`src/rtl/wb_timer_slave.sv`:
```
// wb_timer_slave: Wishbone-mapped 16-bit down-counting timer with interrupt.
//
// Register map (word offsets from BASE_ADR):
//   0 CTRL   : bit0 EN, bit1 AUTO (reload on expiry), bit2 IE
//   1 COUNT  : current count, decremented once per prescaler tick
//   2 RELOAD : value loaded into COUNT on expiry when AUTO=1
//   3 STATUS : bit0 EXP, write 1 to clear
//
// Ports:
//   clk, rst_n           : clock, synchronous active-low reset
//   wb_cyc/stb/we/adr    : Wishbone request
//   wb_dat_i / wb_dat_o  : write / read data
//   wb_ack               : one-cycle acknowledge, one wait state per access
//   irq                  : level interrupt, EXP & IE
module wb_timer_slave #(
  parameter int unsigned PRESCALE = 16,
  parameter logic [15:0] BASE_ADR = 16'hFF00
) (
  input  logic        clk,
  input  logic        rst_n,
  input  logic        wb_cyc,
  input  logic        wb_stb,
  input  logic        wb_we,
  input  logic [15:0] wb_adr,
  input  logic [15:0] wb_dat_i,
  output logic [15:0] wb_dat_o,
  output logic        wb_ack,
  output logic        irq
);

  localparam logic [15:0] PS_LAST = 16'(PRESCALE - 1);

  typedef enum logic {S_IDLE = 1'b0, S_ACK = 1'b1} state_t;

  typedef struct packed {
    logic ie;
    logic auto_rl;
    logic en;
  } ctrl_t;

  state_t      state_q, state_d;
  ctrl_t       ctrl_q;
  logic [15:0] count_q, reload_q, psc_q, rd_q, rd_mux;
  logic        exp_q;
  logic        sel, acc, wr, tick;

  // sel is only acted on from IDLE; a strobe still high during ACK is ignored
  assign sel  = wb_cyc & wb_stb & (wb_adr[15:2] == BASE_ADR[15:2]);
  assign acc  = sel & (state_q == S_IDLE);
  assign wr   = acc & wb_we;
  assign tick = ctrl_q.en & (psc_q == PS_LAST);
  assign irq  = exp_q & ctrl_q.ie;

  // ---------------- handshake FSM ----------------
  always_ff @(posedge clk) begin
    if (!rst_n) state_q <= S_IDLE;
    else        state_q <= state_d;
  end

  always_comb begin
    state_d = state_q;
    case (state_q)
      S_IDLE:  if (sel) state_d = S_ACK;
      S_ACK:   state_d = S_IDLE;
      default: state_d = S_IDLE;
    endcase
  end

  always_comb begin
    wb_ack   = 1'b0;
    wb_dat_o = '0;
    if (state_q == S_ACK) begin
      wb_ack   = 1'b1;
      wb_dat_o = rd_q;
    end
  end

  // ---------------- read path ----------------
  always_comb begin
    case (wb_adr[1:0])
      2'd0:    rd_mux = {13'b0, ctrl_q};
      2'd1:    rd_mux = count_q;
      2'd2:    rd_mux = reload_q;
      default: rd_mux = {15'b0, exp_q};
    endcase
  end

  // Read data is captured at acceptance, so a read returns the pre-edge value
  always_ff @(posedge clk) begin
    if (!rst_n)   rd_q <= '0;
    else if (acc) rd_q <= rd_mux;
  end

  // ---------------- timer core ----------------
  // Assignment order encodes priority: W1C < tick set of EXP, and tick
  // updates of COUNT/EN < a CPU write to the same register.
  always_ff @(posedge clk) begin
    if (!rst_n) begin
      ctrl_q   <= '0;
      count_q  <= '0;
      reload_q <= '0;
      exp_q    <= 1'b0;
      psc_q    <= '0;
    end else begin
      // held at 0 while disabled, so enabling always starts a fresh period
      if (!ctrl_q.en || tick) psc_q <= '0;
      else                    psc_q <= psc_q + 16'd1;

      if (wr && wb_adr[1:0] == 2'd3 && wb_dat_i[0]) exp_q <= 1'b0;

      if (tick) begin
        if (count_q != 16'd0) begin
          count_q <= count_q - 16'd1;
        end else begin
          exp_q <= 1'b1;
          if (ctrl_q.auto_rl) count_q   <= reload_q;
          else                ctrl_q.en <= 1'b0;
        end
      end

      if (wr) begin
        case (wb_adr[1:0])
          2'd0:    ctrl_q   <= ctrl_t'(wb_dat_i[2:0]);
          2'd1:    count_q  <= wb_dat_i;
          2'd2:    reload_q <= wb_dat_i;
          default: ;
        endcase
      end
    end
  end

endmodule

```
`config.mk`:
```
export PLATFORM = asap7
export DESIGN_NAME = wb_timer_slave
export DESIGN_NICKNAME = d
export VERILOG_FILES = /design/src/rtl/wb_timer_slave.sv
export SDC_FILE = /design/constraint.sdc
export NUM_CORES = 1
export LEC_CHECK = 0
export BUFFER_PORTS_ARGS = -buffer_cell BUFx2_ASAP7_75t_R
export CORE_UTILIZATION = 32
export CORNER = WC
export CTS_BUF_LIST = BUFx8_ASAP7_75t_R
export CTS_CLUSTER_DIAMETER = 25
export CTS_CLUSTER_SIZE = 12
export DETAILED_ROUTE_END_ITERATION = 6
export PLACE_DENSITY = 0.55
export SLEW_MARGIN = 20
export SYNTH_ARGS = -nofsm -noshare
export SYNTH_HDL_FRONTEND = slang
export SYNTH_SLANG_ARGS = --single-unit
```
`constraint.sdc`:
```
# times in ps, capacitances in fF
create_clock -name clk -period 884 [get_ports clk]
set_input_delay 0 -clock clk [delete_from_list [all_inputs] [get_ports clk]]
set_output_delay 0 -clock clk [all_outputs]
set_load 2 [all_outputs]
```
==> flow_summary.json, run 1 <==
{
  "die_w_um": 16.06,
  "powerDensity_mw_per_mm2": 2010,
  "ys_ff_latch": 69,
  "synth_top_area_share_pct": 31.80,
  "syn_inst": 507,
  "swShare_pct": 22.59,
  "drive_above_1_share_pct": 39.77,
  "ys_seq_area_share_pct": 31.80,
  "routed_wirelength_um": 1304,
  "grt_use_total_pct": 6.231,
  "netlist_top_cells_count": "DFFHQNx1 (69), NAND2x1 (57), BUFx2 (54), OA211x2 (48), INVx1 (39)",
  "grt_pass1_vias": 4257,
  "place.gp.congestion": 0.5406,
  "combPwrFrac_pct": 7.0,
  "setup_tns_ps": 0,
  "dpl.hpwl_um": 962.7,
  "start_util_pct": 32.85,
  "finalHoldViolations": 0,
  "synth_warnings": 1,
  "fillCellCount": 933,
  "status": "finished clean",
  "fp-row-count": 51,
  "p_clk_share_pct": 40.0,
  "grt_pass1_wl_um": 2079,
  "setup_ws_ps": 297.5,
  "place_inst": 596,
  "grt_max_degree": 49,
  "clk_latency_ps": 76,
  "crit_required_ps": 940,
  "die_h_um": 16.06,
  "cts-root-buf": "BUFx8",
  "h-tree-depth": 3,
  "cts_max_path_buffers": 2,
  "rsz0062_at_grt": "no",
  "crit_arrival_ps": 643,
  "detail_route.wl_per_cell_um": 2.054,
  "numCtsBuffers": 9,
  "crit_path_start_kind": "flop",
  "drt_first_pass_iters": 4,
  "cts_hold_buf": 19,
  "avgViaCountPerCell": 7.154,
  "crit_type": "flop to flop",
  "synth_top_area_cell": "DFFHQNx1",
  "worst_pin_slew_ps": 232.7,
  "design_area_um2": 68.48,
  "diodes": 0,
  "leakage_nw": 917.7,
  "cts_resized": 0,
  "grt-ovfl-total": 0,
  "drc": 0,
  "io_buffers": 54,
  "multiInputGateArea_um2": 35.66,
  "relSlewSlack_pct": 27.28,
  "ys_types": 38,
  "fin_crit_ps": 586.5,
  "synth.cell_area_um2": 63.26,
  "cts_tree": "done",
  "postCtsSetupRepairBufs": 0,
  "final_cells": 635,
  "syn_area_per_cell_um2": 0.1248,
  "p_sw_uw": 31.10,
  "finalCritPeriodShare_pct": 66.35,
  "die_area_um2": 257.9,
  "drv_slew": 0,
  "drtIter0Drc": 106,
  "fp.coreArea_um2": 192.6,
  "fin_skew_ps": 4.113,
  "syn2layout_area_growth_pct": 8.250,
  "ir_drop_v": 0.0008484,
  "netlist_top_cells_area": "DFFHQNx1 (32%), OA211x2 (8.8%), NAND2x1 (7.9%)",
  "synth_flop_cell": "DFFHQNx1",
  "dpl_cell_area_um2": 64.82,
  "pwr-share-seq_pct": 53.1,
  "seq_area_um2": 20.12,
  "p_int_uw": 105.6,
  "synth.most_common_cell": "DFFHQNx1",
  "cap_violations": 0,
  "hold_class": "input port to flop",
  "power_uw": 137.7,
  "syn_nets": 544,
  "end_kind": "flop",
  "io_pins": 55,
  "nNetsFinal": 565,
  "fmax_mhz": 1705,
  "clkTransAtPathRegs_ps": 23,
  "ant_nets": 0,
  "clock-sinks": 69,
  "final-setup-viol-count": 0,
  "via_count": 4543,
  "async_flop_share_pct": 0,
  "place_ws_ps": 294.8,
  "worstPathMaxFanout": 21
}
[layer usage]
layer,routed length [µm],global-route usage [%]
M3,630,12.21
M7,0,0
M5,57,2.329
M2,538,14.01
M4,77,1.852
M6,0,0
[area by class of cell]
class / count / area share, %
Multi-Input combinational cell: 326 / 52.08
Sequential cell: 69 / 29.38
Timing Repair Buffer: 82 / 8.729
Tap cell: 102 / 4.343
Inverter: 40 / 2.576
Clock buffer: 9 / 2.299
Clock inverter: 7 / 0.5961
[path summary, 6_finish.rpt]
path                 from            to  slack [ps]  cells past startpoint
min reg2reg   count_q[10]   count_q[10]         104                      1
max reg2reg       state_q   reload_q[8]         297                      7
max               state_q   reload_q[8]         297                      7
min          wb_dat_i[11]  reload_q[11]           3                      3
[flip-flops by register name, summed over array words and instances (netlist names)]
| name | flops |
|---|---|
| count_q | 16 |
| psc_q | 16 |
| rd_q | 16 |
| reload_q | 16 |
| ctrl_q | 3 |
| exp_q | 1 |
| state_q | 1 |
[worst max-delay path, cell delays in order, from the launching register on]
cell	delay [ps]
DFFHQNx1	73
BUFx2	87
INVx2	32
OR4x1	64
OR5x1	126
BUFx2	96
NAND2x1	32
OA211x2	43
[cell families after synthesis]
logic type | after synthesis | share of synthesized area [%]
flops | 69 | 31.80
buf+inv | 112 | 11.82
simple gates | 208 | 32.86
compound gates | 107 | 20.72
xor+xnor | 11 | 2.789
[cell usage in the layout, fill, tap and decap left out, drive strengths merged]
cell type  Yosys  final
AND2          14     14
AND3          29     29
AND4          16     16
AND5          15     15
AO21           8      8
AO31           1      1
AO32           1      1
AO33           1      1
AOI21          4      4
AOI211         1      1
AOI22          1      1
AOI221         1      1
BUF           72     91
DFFHQN        69     69
INV           40     47
NAND2         57     57
NAND3          7      7
NOR2          23     23
NOR3           7      7
OA21           9      9
OA211         48     48
OA22          15     15
OA31           2      2
OAI21         14     14
OAI22          1      1
OR2            9      9
OR3           14     14
OR4           10     10
OR5            7      7
XNOR2          5      5
XOR2           6      6
[stage by stage]
step	util, %	hold slack (ps)
final	35.56	2.545
after global routing	35.56	0.2565
after CTS	35.41	1.126
after detailed placement	33.66	46.54
after global placement	33.66	46.49
after floorplan	-	12.56
[power groups by stage]
stage | sequential, mW | clock (mW) | combinational, mW
6_report | 0.0731 | 0.0550 | 0.00961
3_5_place_dp | 0.0755 | 0 | 0.00826
4_1_cts | 0.0731 | 0.0558 | 0.00943
5_1_grt | 0.0730 | 0.0586 | 0.0101
3_3_place_gp | 0.0755 | 0 | 0.00821
2_1_floorplan | 0.0755 | 0 | 0.00493
Power figures use the tool's default switching activity.
==> inputs of run 2 (changes only) <==
--- a/config.mk
+++ b/config.mk
@@ -5,6 +5,7 @@
 export SDC_FILE = /design/constraint.sdc
 export NUM_CORES = 1
 export LEC_CHECK = 0
+export ABC_AREA = 1
 export BUFFER_PORTS_ARGS = -buffer_cell BUFx2_ASAP7_75t_R
 export CORE_UTILIZATION = 32
 export CORNER = WC
==> constraint.sdc (replaced) <==
# times in ps, capacitances in fF
create_clock -name clk -period 540 [get_ports clk]
set_input_delay 0 -clock clk [delete_from_list [all_inputs] [get_ports clk]]
set_output_delay 0 -clock clk [all_outputs]
set_load 2 [all_outputs]
==> run 2 against run 1 <==
Non-clock buffer count increased by 22. Clock skew increased by 0.42 ps. Sequential share of layout area decreased by 2.9 points. Maximum frequency increased by 20%. Via count increased by 3.2%. Flip-flop and latch count unchanged. Critical endpoint is now count_q[12]. Largest cell class unchanged.
==> flow_summary.json, run 2 <==
{
  "end_kind": "flop",
  "powerDensity_mw_per_mm2": 3027,
  "final-setup-viol-count": 0,
  "mostFrequentLayoutCells": "BUFx2 (102), INVx1 (73), AOI21x1 (72), DFFHQNx1 (69), NAND2x1 (61)",
  "synth_warnings": 1,
  "hp-start": "wb_dat_i[4]",
  "netlist_top_cells_count": "INVx1 (74), AOI21x1 (72), DFFHQNx1 (69), NAND2x1 (61), NOR2x1 (53)",
  "hold_end": "reload_q[4]",
  "grt_pass1_vias": 4633,
  "crit_type": "flop to flop",
  "die_w_um": 16.29,
  "grt-ovfl-total": 0,
  "r2r_start": "psc_q[0]",
  "nNetsFinal": 663,
  "fin_crit_ps": 489.4,
  "fp.coreArea_um2": 200.2,
  "ys_seq_area_share_pct": 30.79,
  "syn_inst": 534,
  "r2r_cells": 8,
  "setup_tns_ps": 0,
  "multiInputGateArea_um2": 39.89,
  "crit_arrival_ps": 545,
  "ant_nets": 0,
  "drc": 0,
  "ys_types": 31,
  "ff2ff_setup_slack_ps": 51,
  "p_sw_uw": 55.65,
  "ir_drop_v": 0.001227,
  "fp-row-count": 52,
  "drive_above_1_share_pct": 29.21,
  "p_int_uw": 173.7,
  "cts_max_path_buffers": 2,
  "status": "finished clean",
  "numCtsBuffers": 9,
  "crit_start": "psc_q[0]",
  "worstPathMaxFanout": 10,
  "dpl.hpwl_um": 1056,
  "drv_slew": 0,
  "r2r_end": "count_q[12]",
  "cts-root-buf": "BUFx8",
  "io_pins": 55,
  "diodes": 0,
  "clk_latency_ps": 77,
  "synth.most_common_cell": "INVx1",
  "drtIter0Drc": 83,
  "cap_violations": 0,
  "ys_ff_latch": 69,
  "hold_class": "input port to flop",
  "syn_nets": 571,
  "relSlewSlack_pct": 29.04,
  "grt_pass1_wl_um": 2220,
  "rsz0062_at_grt": "no",
  "async_flop_share_pct": 0,
  "finalHoldViolations": 0,
  "syn_area_per_cell_um2": 0.1224,
  "postCtsSetupRepairBufs": 0,
  "grt_use_total_pct": 6.559,
  "seq_area_um2": 20.12,
  "via_count": 4690,
  "finalCritPeriodShare_pct": 90.64,
  "die_h_um": 16.29,
  "fillCellCount": 1026,
  "avgViaCountPerCell": 6.390,
  "final_core_util_pct": 38.01,
  "p_clk_share_pct": 41.4,
  "fmax_mhz": 2043,
  "grt_max_degree": 29,
  "final_common_cell": "BUFx2",
  "die_area_um2": 265.4,
  "fin_skew_ps": 4.530,
  "crit_path_start_kind": "flop",
  "synth_flop_cell": "DFFHQNx1",
  "power_uw": 230.3,
  "clock-sinks": 69,
  "h-tree-depth": 3,
  "crit_required_ps": 595,
  "drt_first_pass_iters": 2,
  "syn2layout_area_growth_pct": 16.42,
  "leakage_nw": 984.2,
  "place.gp.congestion": 0.5595,
  "synth_top_area_share_pct": 30.79,
  "worst_pin_slew_ps": 227.1,
  "min_path_cells": 5,
  "cts_tree": "done",
  "combPwrFrac_pct": 6.7,
  "netlist_top_cells_area": "DFFHQNx1 (31%), AOI21x1 (13%), NAND2x1 (8.2%)",
  "synth_top_area_cell": "DFFHQNx1",
  "clkTransAtPathRegs_ps": 25,
  "io_buffers": 54,
  "synth.cell_area_um2": 65.35,
  "pwr-share-seq_pct": 51.8,
  "swShare_pct": 24.16,
  "routed_wirelength_um": 1371,
  "detail_route.wl_per_cell_um": 1.868,
  "start_util_pct": 32.65
}
==> run 2: cell count changes after synthesis, moves of 11 or more <==
cell     previous run  this run
AOI21x1             4        72
OA211x2            48         2
BUFx2              54        15
INVx1              39        74
NOR2x1             23        53
OAI21x1            14        34
AO21x1              8        26
AND4x1             16         5
AND5x1             12         1
==> run 2: power by group through the flow <==
stage	clock, mW	sequential [mW]	combinational [mW]
after floorplan	0	0.124	0.00723
after global placement	0	0.124	0.0122
after detailed placement	0	0.124	0.0124
after CTS	0.0969	0.119	0.0156
after global routing	0.101	0.119	0.0163
final	0.0954	0.119	0.0155
==> run 2: timing repair <==
action | in CTS | in global routing
hold buffers | 36 | 0
hold endpoints to repair | 35 | 0
resized for setup | 0 | 0
==> run 2: cell type report <==
| type | instances | share of cell area [%] |
|---|---|---|
| Timing Repair Buffer | 104 | 10.00 |
| Inverter | 76 | 4.427 |
| Clock inverter | 6 | 0.6324 |
| Multi-Input combinational cell | 366 | 52.43 |
| Clock buffer | 9 | 2.070 |
| Sequential cell | 69 | 26.45 |
| Tap cell | 104 | 3.986 |
==> run 2: worst max-delay path by stage <==
stage                              to  slack [ps]  depth (start not counted)
after CTS                 count_q[12]          46                          8
after detailed placement  count_q[12]          47                          8
after global routing      count_q[12]          22                          8
final                     count_q[12]          51                          8
after global placement    count_q[12]          61                          8
after floorplan            count_q[0]          99                          7
==> run 2: kinds of logic after synthesis <==
logic type / count (synthesis) / share of synthesized area, %
AND/OR/NAND/NOR: 199 / 31.19
AO/OA/AOI/OAI: 158 / 27.64
buffers and inverters: 99 / 8.166
XOR/XNOR: 9 / 2.209
flip-flops: 69 / 30.79
==> run 2: critical path: stages, from the launching register on <==
cell      delay [ps]
DFFHQNx1         105
NOR2x2            35
NAND2x1           40
NOR2x1            52
INVx1             36
NOR3x1            32
AOI21x1           97
AOI21x1           45
AOI21x1           23
==> run 2: through the flow <==
stage	setup slack, ps	hold WS (ps)	std cells	instance area, µm²
after global placement	61.25	36.98	683	71.40
final	50.56	4.908	734	76.08
after floorplan	98.77	6.874	534	65.35
after detailed placement	47.18	37.73	683	71.40
after global routing	21.52	2.711	734	76.08
after CTS	45.75	4.417	734	76.08
==> run 2: metal layers <==
metal,global-route usage (%),vias up,routed length (µm)
M1,-,1929,-
M2,14.10,2535,527
M3,13.71,178,715
M4,2.128,48,83
M5,1.823,0,44
M6,0,0,0
M7,0,-,0
==> inputs of run 3 (changes only) <==
--- a/config.mk
+++ b/config.mk
@@ -7,12 +7,14 @@
 export LEC_CHECK = 0
 export ABC_AREA = 1
 export BUFFER_PORTS_ARGS = -buffer_cell BUFx2_ASAP7_75t_R
+export CORE_ASPECT_RATIO = 1.75
 export CORE_UTILIZATION = 32
 export CORNER = WC
 export CTS_BUF_LIST = BUFx8_ASAP7_75t_R
 export CTS_CLUSTER_DIAMETER = 25
 export CTS_CLUSTER_SIZE = 12
 export DETAILED_ROUTE_END_ITERATION = 6
+export GPL_TIMING_DRIVEN = 0
 export PLACE_DENSITY = 0.55
 export SLEW_MARGIN = 20
 export SYNTH_ARGS = -nofsm -noshare
==> constraint.sdc (replaced) <==
# times in ps, capacitances in fF
create_clock -name clk -period 590 [get_ports clk]
set_input_delay 0 -clock clk [delete_from_list [all_inputs] [get_ports clk]]
set_output_delay 0 -clock clk [all_outputs]
set_load 2 [all_outputs]
==> run 3 against run 2 <==
Hold slack better by 0.52 ps. First-iteration DRC count fell by 57%. Maximum frequency down 3.1%. Clock skew hardly changed. Flip-flop and latch count did not move. Critical path type unchanged. Total power is 6.2% lower. Core utilization grew 1.0 points. Routed wire length increased by 14%. Sequential power is 8% lower. Global-route usage increased by 0.80 points. Setup slack improved by 34 ps.
==> flow_summary.json, run 3 (synthesis gave the netlist of run 2 again) <==
{
  "status": "finished clean",
  "detail_route.wl_per_cell_um": 2.012,
  "ant_nets": 0,
  "mostFrequentLayoutCells": "BUFx2 (105), INVx1 (74), AOI21x1 (72), DFFHQNx1 (69), NAND2x1 (61)",
  "io_pins": 55,
  "h-tree-depth": 3,
  "avgViaCountPerCell": 6.087,
  "die_w_um": 12.80,
  "fin_crit_ps": 505.3,
  "clock-sinks": 69,
  "final_common_cell": "BUFx2",
  "die_h_um": 20.90,
  "rsz0062_at_grt": "no",
  "worst_pin_slew_ps": 142.0,
  "clk_latency_ps": 78,
  "fin_skew_ps": 4.561,
  "relSlewSlack_pct": 55.61,
  "fmax_mhz": 1979,
  "grt-ovfl-total": 0,
  "postCtsSetupRepairBufs": 0,
  "diodes": 0,
  "hold_class": "input port to flop",
  "grt_use_total_pct": 7.362,
  "dpl.hpwl_um": 1240,
  "cap_violations": 0,
  "grt_pass1_vias": 4744,
  "cp_cell_sequence": "NAND2x2 -> NOR2x2 -> NAND3x2 -> NOR2x2 -> NAND2x1 -> AOI21x1 -> BUFx6f -> NAND2x1 -> AOI21x1",
  "finalHoldViolations": 0,
  "die_area_um2": 267.6,
  "grt_pass1_wl_um": 2400,
  "cpMaxStageDelayCell": "DFFHQNx1",
  "fillCellCount": 1055,
  "critPathMaxStageDelay_ps": 118,
  "ir_drop_v": 0.001583,
  "setup_tns_ps": 0,
  "routed_wirelength_um": 1565,
  "drive_above_1_share_pct": 30.16,
  "crit_path_start_kind": "flop",
  "start_util_pct": 32.64,
  "leakage_nw": 1012,
  "fp-row-count": 69,
  "grt_max_degree": 13,
  "syn2layout_area_growth_pct": 19.57,
  "clkTransAtPathRegs_ps": 24,
  "end_kind": "flop",
  "crit_required_ps": 657,
  "cts-root-buf": "BUFx8",
  "final-setup-viol-count": 0,
  "power_uw": 216.0,
  "worstPathMaxFanout": 10,
  "drtIter0Drc": 36,
  "crit_arrival_ps": 572,
  "drv_slew": 0,
  "fp.coreArea_um2": 200.2,
  "drc": 0,
  "io_buffers": 53,
  "place.gp.congestion": 0.5628,
  "holdWs_ps": 5.429,
  "numCtsBuffers": 9,
  "powerDensity_mw_per_mm2": 2765,
  "cts_tree": "done",
  "cp_num_buf_inv": 1,
  "crit_type": "flop to flop",
  "finalCritPeriodShare_pct": 85.65,
  "crit_family": "simple AND/OR/NAND/NOR gates",
  "drt_first_pass_iters": 3,
  "cts_max_path_buffers": 2,
  "via_count": 4736,
  "nNetsFinal": 672
}
run 3: tightest hold or removal path, cell delays in order:
cell     delay [ps]
BUFx2            23
BUFx2            28
BUFx2            27
INVx1            12
AOI21x1          14
run 3: power breakdown:
part,total (mW),leakage [nW],switching [mW],internal (mW)
registers,0.109,172,0.000000788,0.109
clock network,0.0917,39.7,0.0435,0.0482
logic,0.0150,800,0.00805,0.00619
total,0.216,1010,0.0516,0.163
run 3: cell type report:
cell class              instances  area (µm²)  share of cell area (%)
inverters                      76       3.353                   4.292
multi-input cells             366       39.89                   51.05
plain buffers                  23       1.983                   2.538
flip-flops and latches         69       20.12                   25.75
well taps                     138       4.024                   5.150
clock inverters                 6      0.4520                  0.5785
repair buffers                 90       6.561                   8.397
clock buffers                  10       1.750                   2.239
run 3: worst paths after layout:
check,cells past startpoint,slack (ps),end,startpoint
max reg2reg,9,85,count_q[1],count_q[0]
min,5,5,reload_q[8],wb_dat_i[8]
min reg2reg,1,95,psc_q[15],psc_q[15]
max,9,85,count_q[1],count_q[0]
run 3: repair_timing:
item | CTS | global route
hold endpoints to repair | 35 | 0
hold buffers | 37 | 0
resized for setup | 0 | 0
run 3: through the flow:
stage,setup slack [ps],utilization (%),instances,instance area (µm²)
after floorplan,148.8,-,534,65.35
after global placement,87.11,36.58,725,73.24
after detailed placement,85.27,36.58,725,73.24
after CTS,83.92,39.03,778,78.13
after global routing,65.33,39.03,778,78.13
final,84.68,39.03,778,78.13
run 3: per-layer routing:
metal	GRT usage [%]	routed length, µm
M2	11.93	467
M3	17.90	926
M4	1.855	76
M5	3.515	94
M6	0	0
M7	0	0
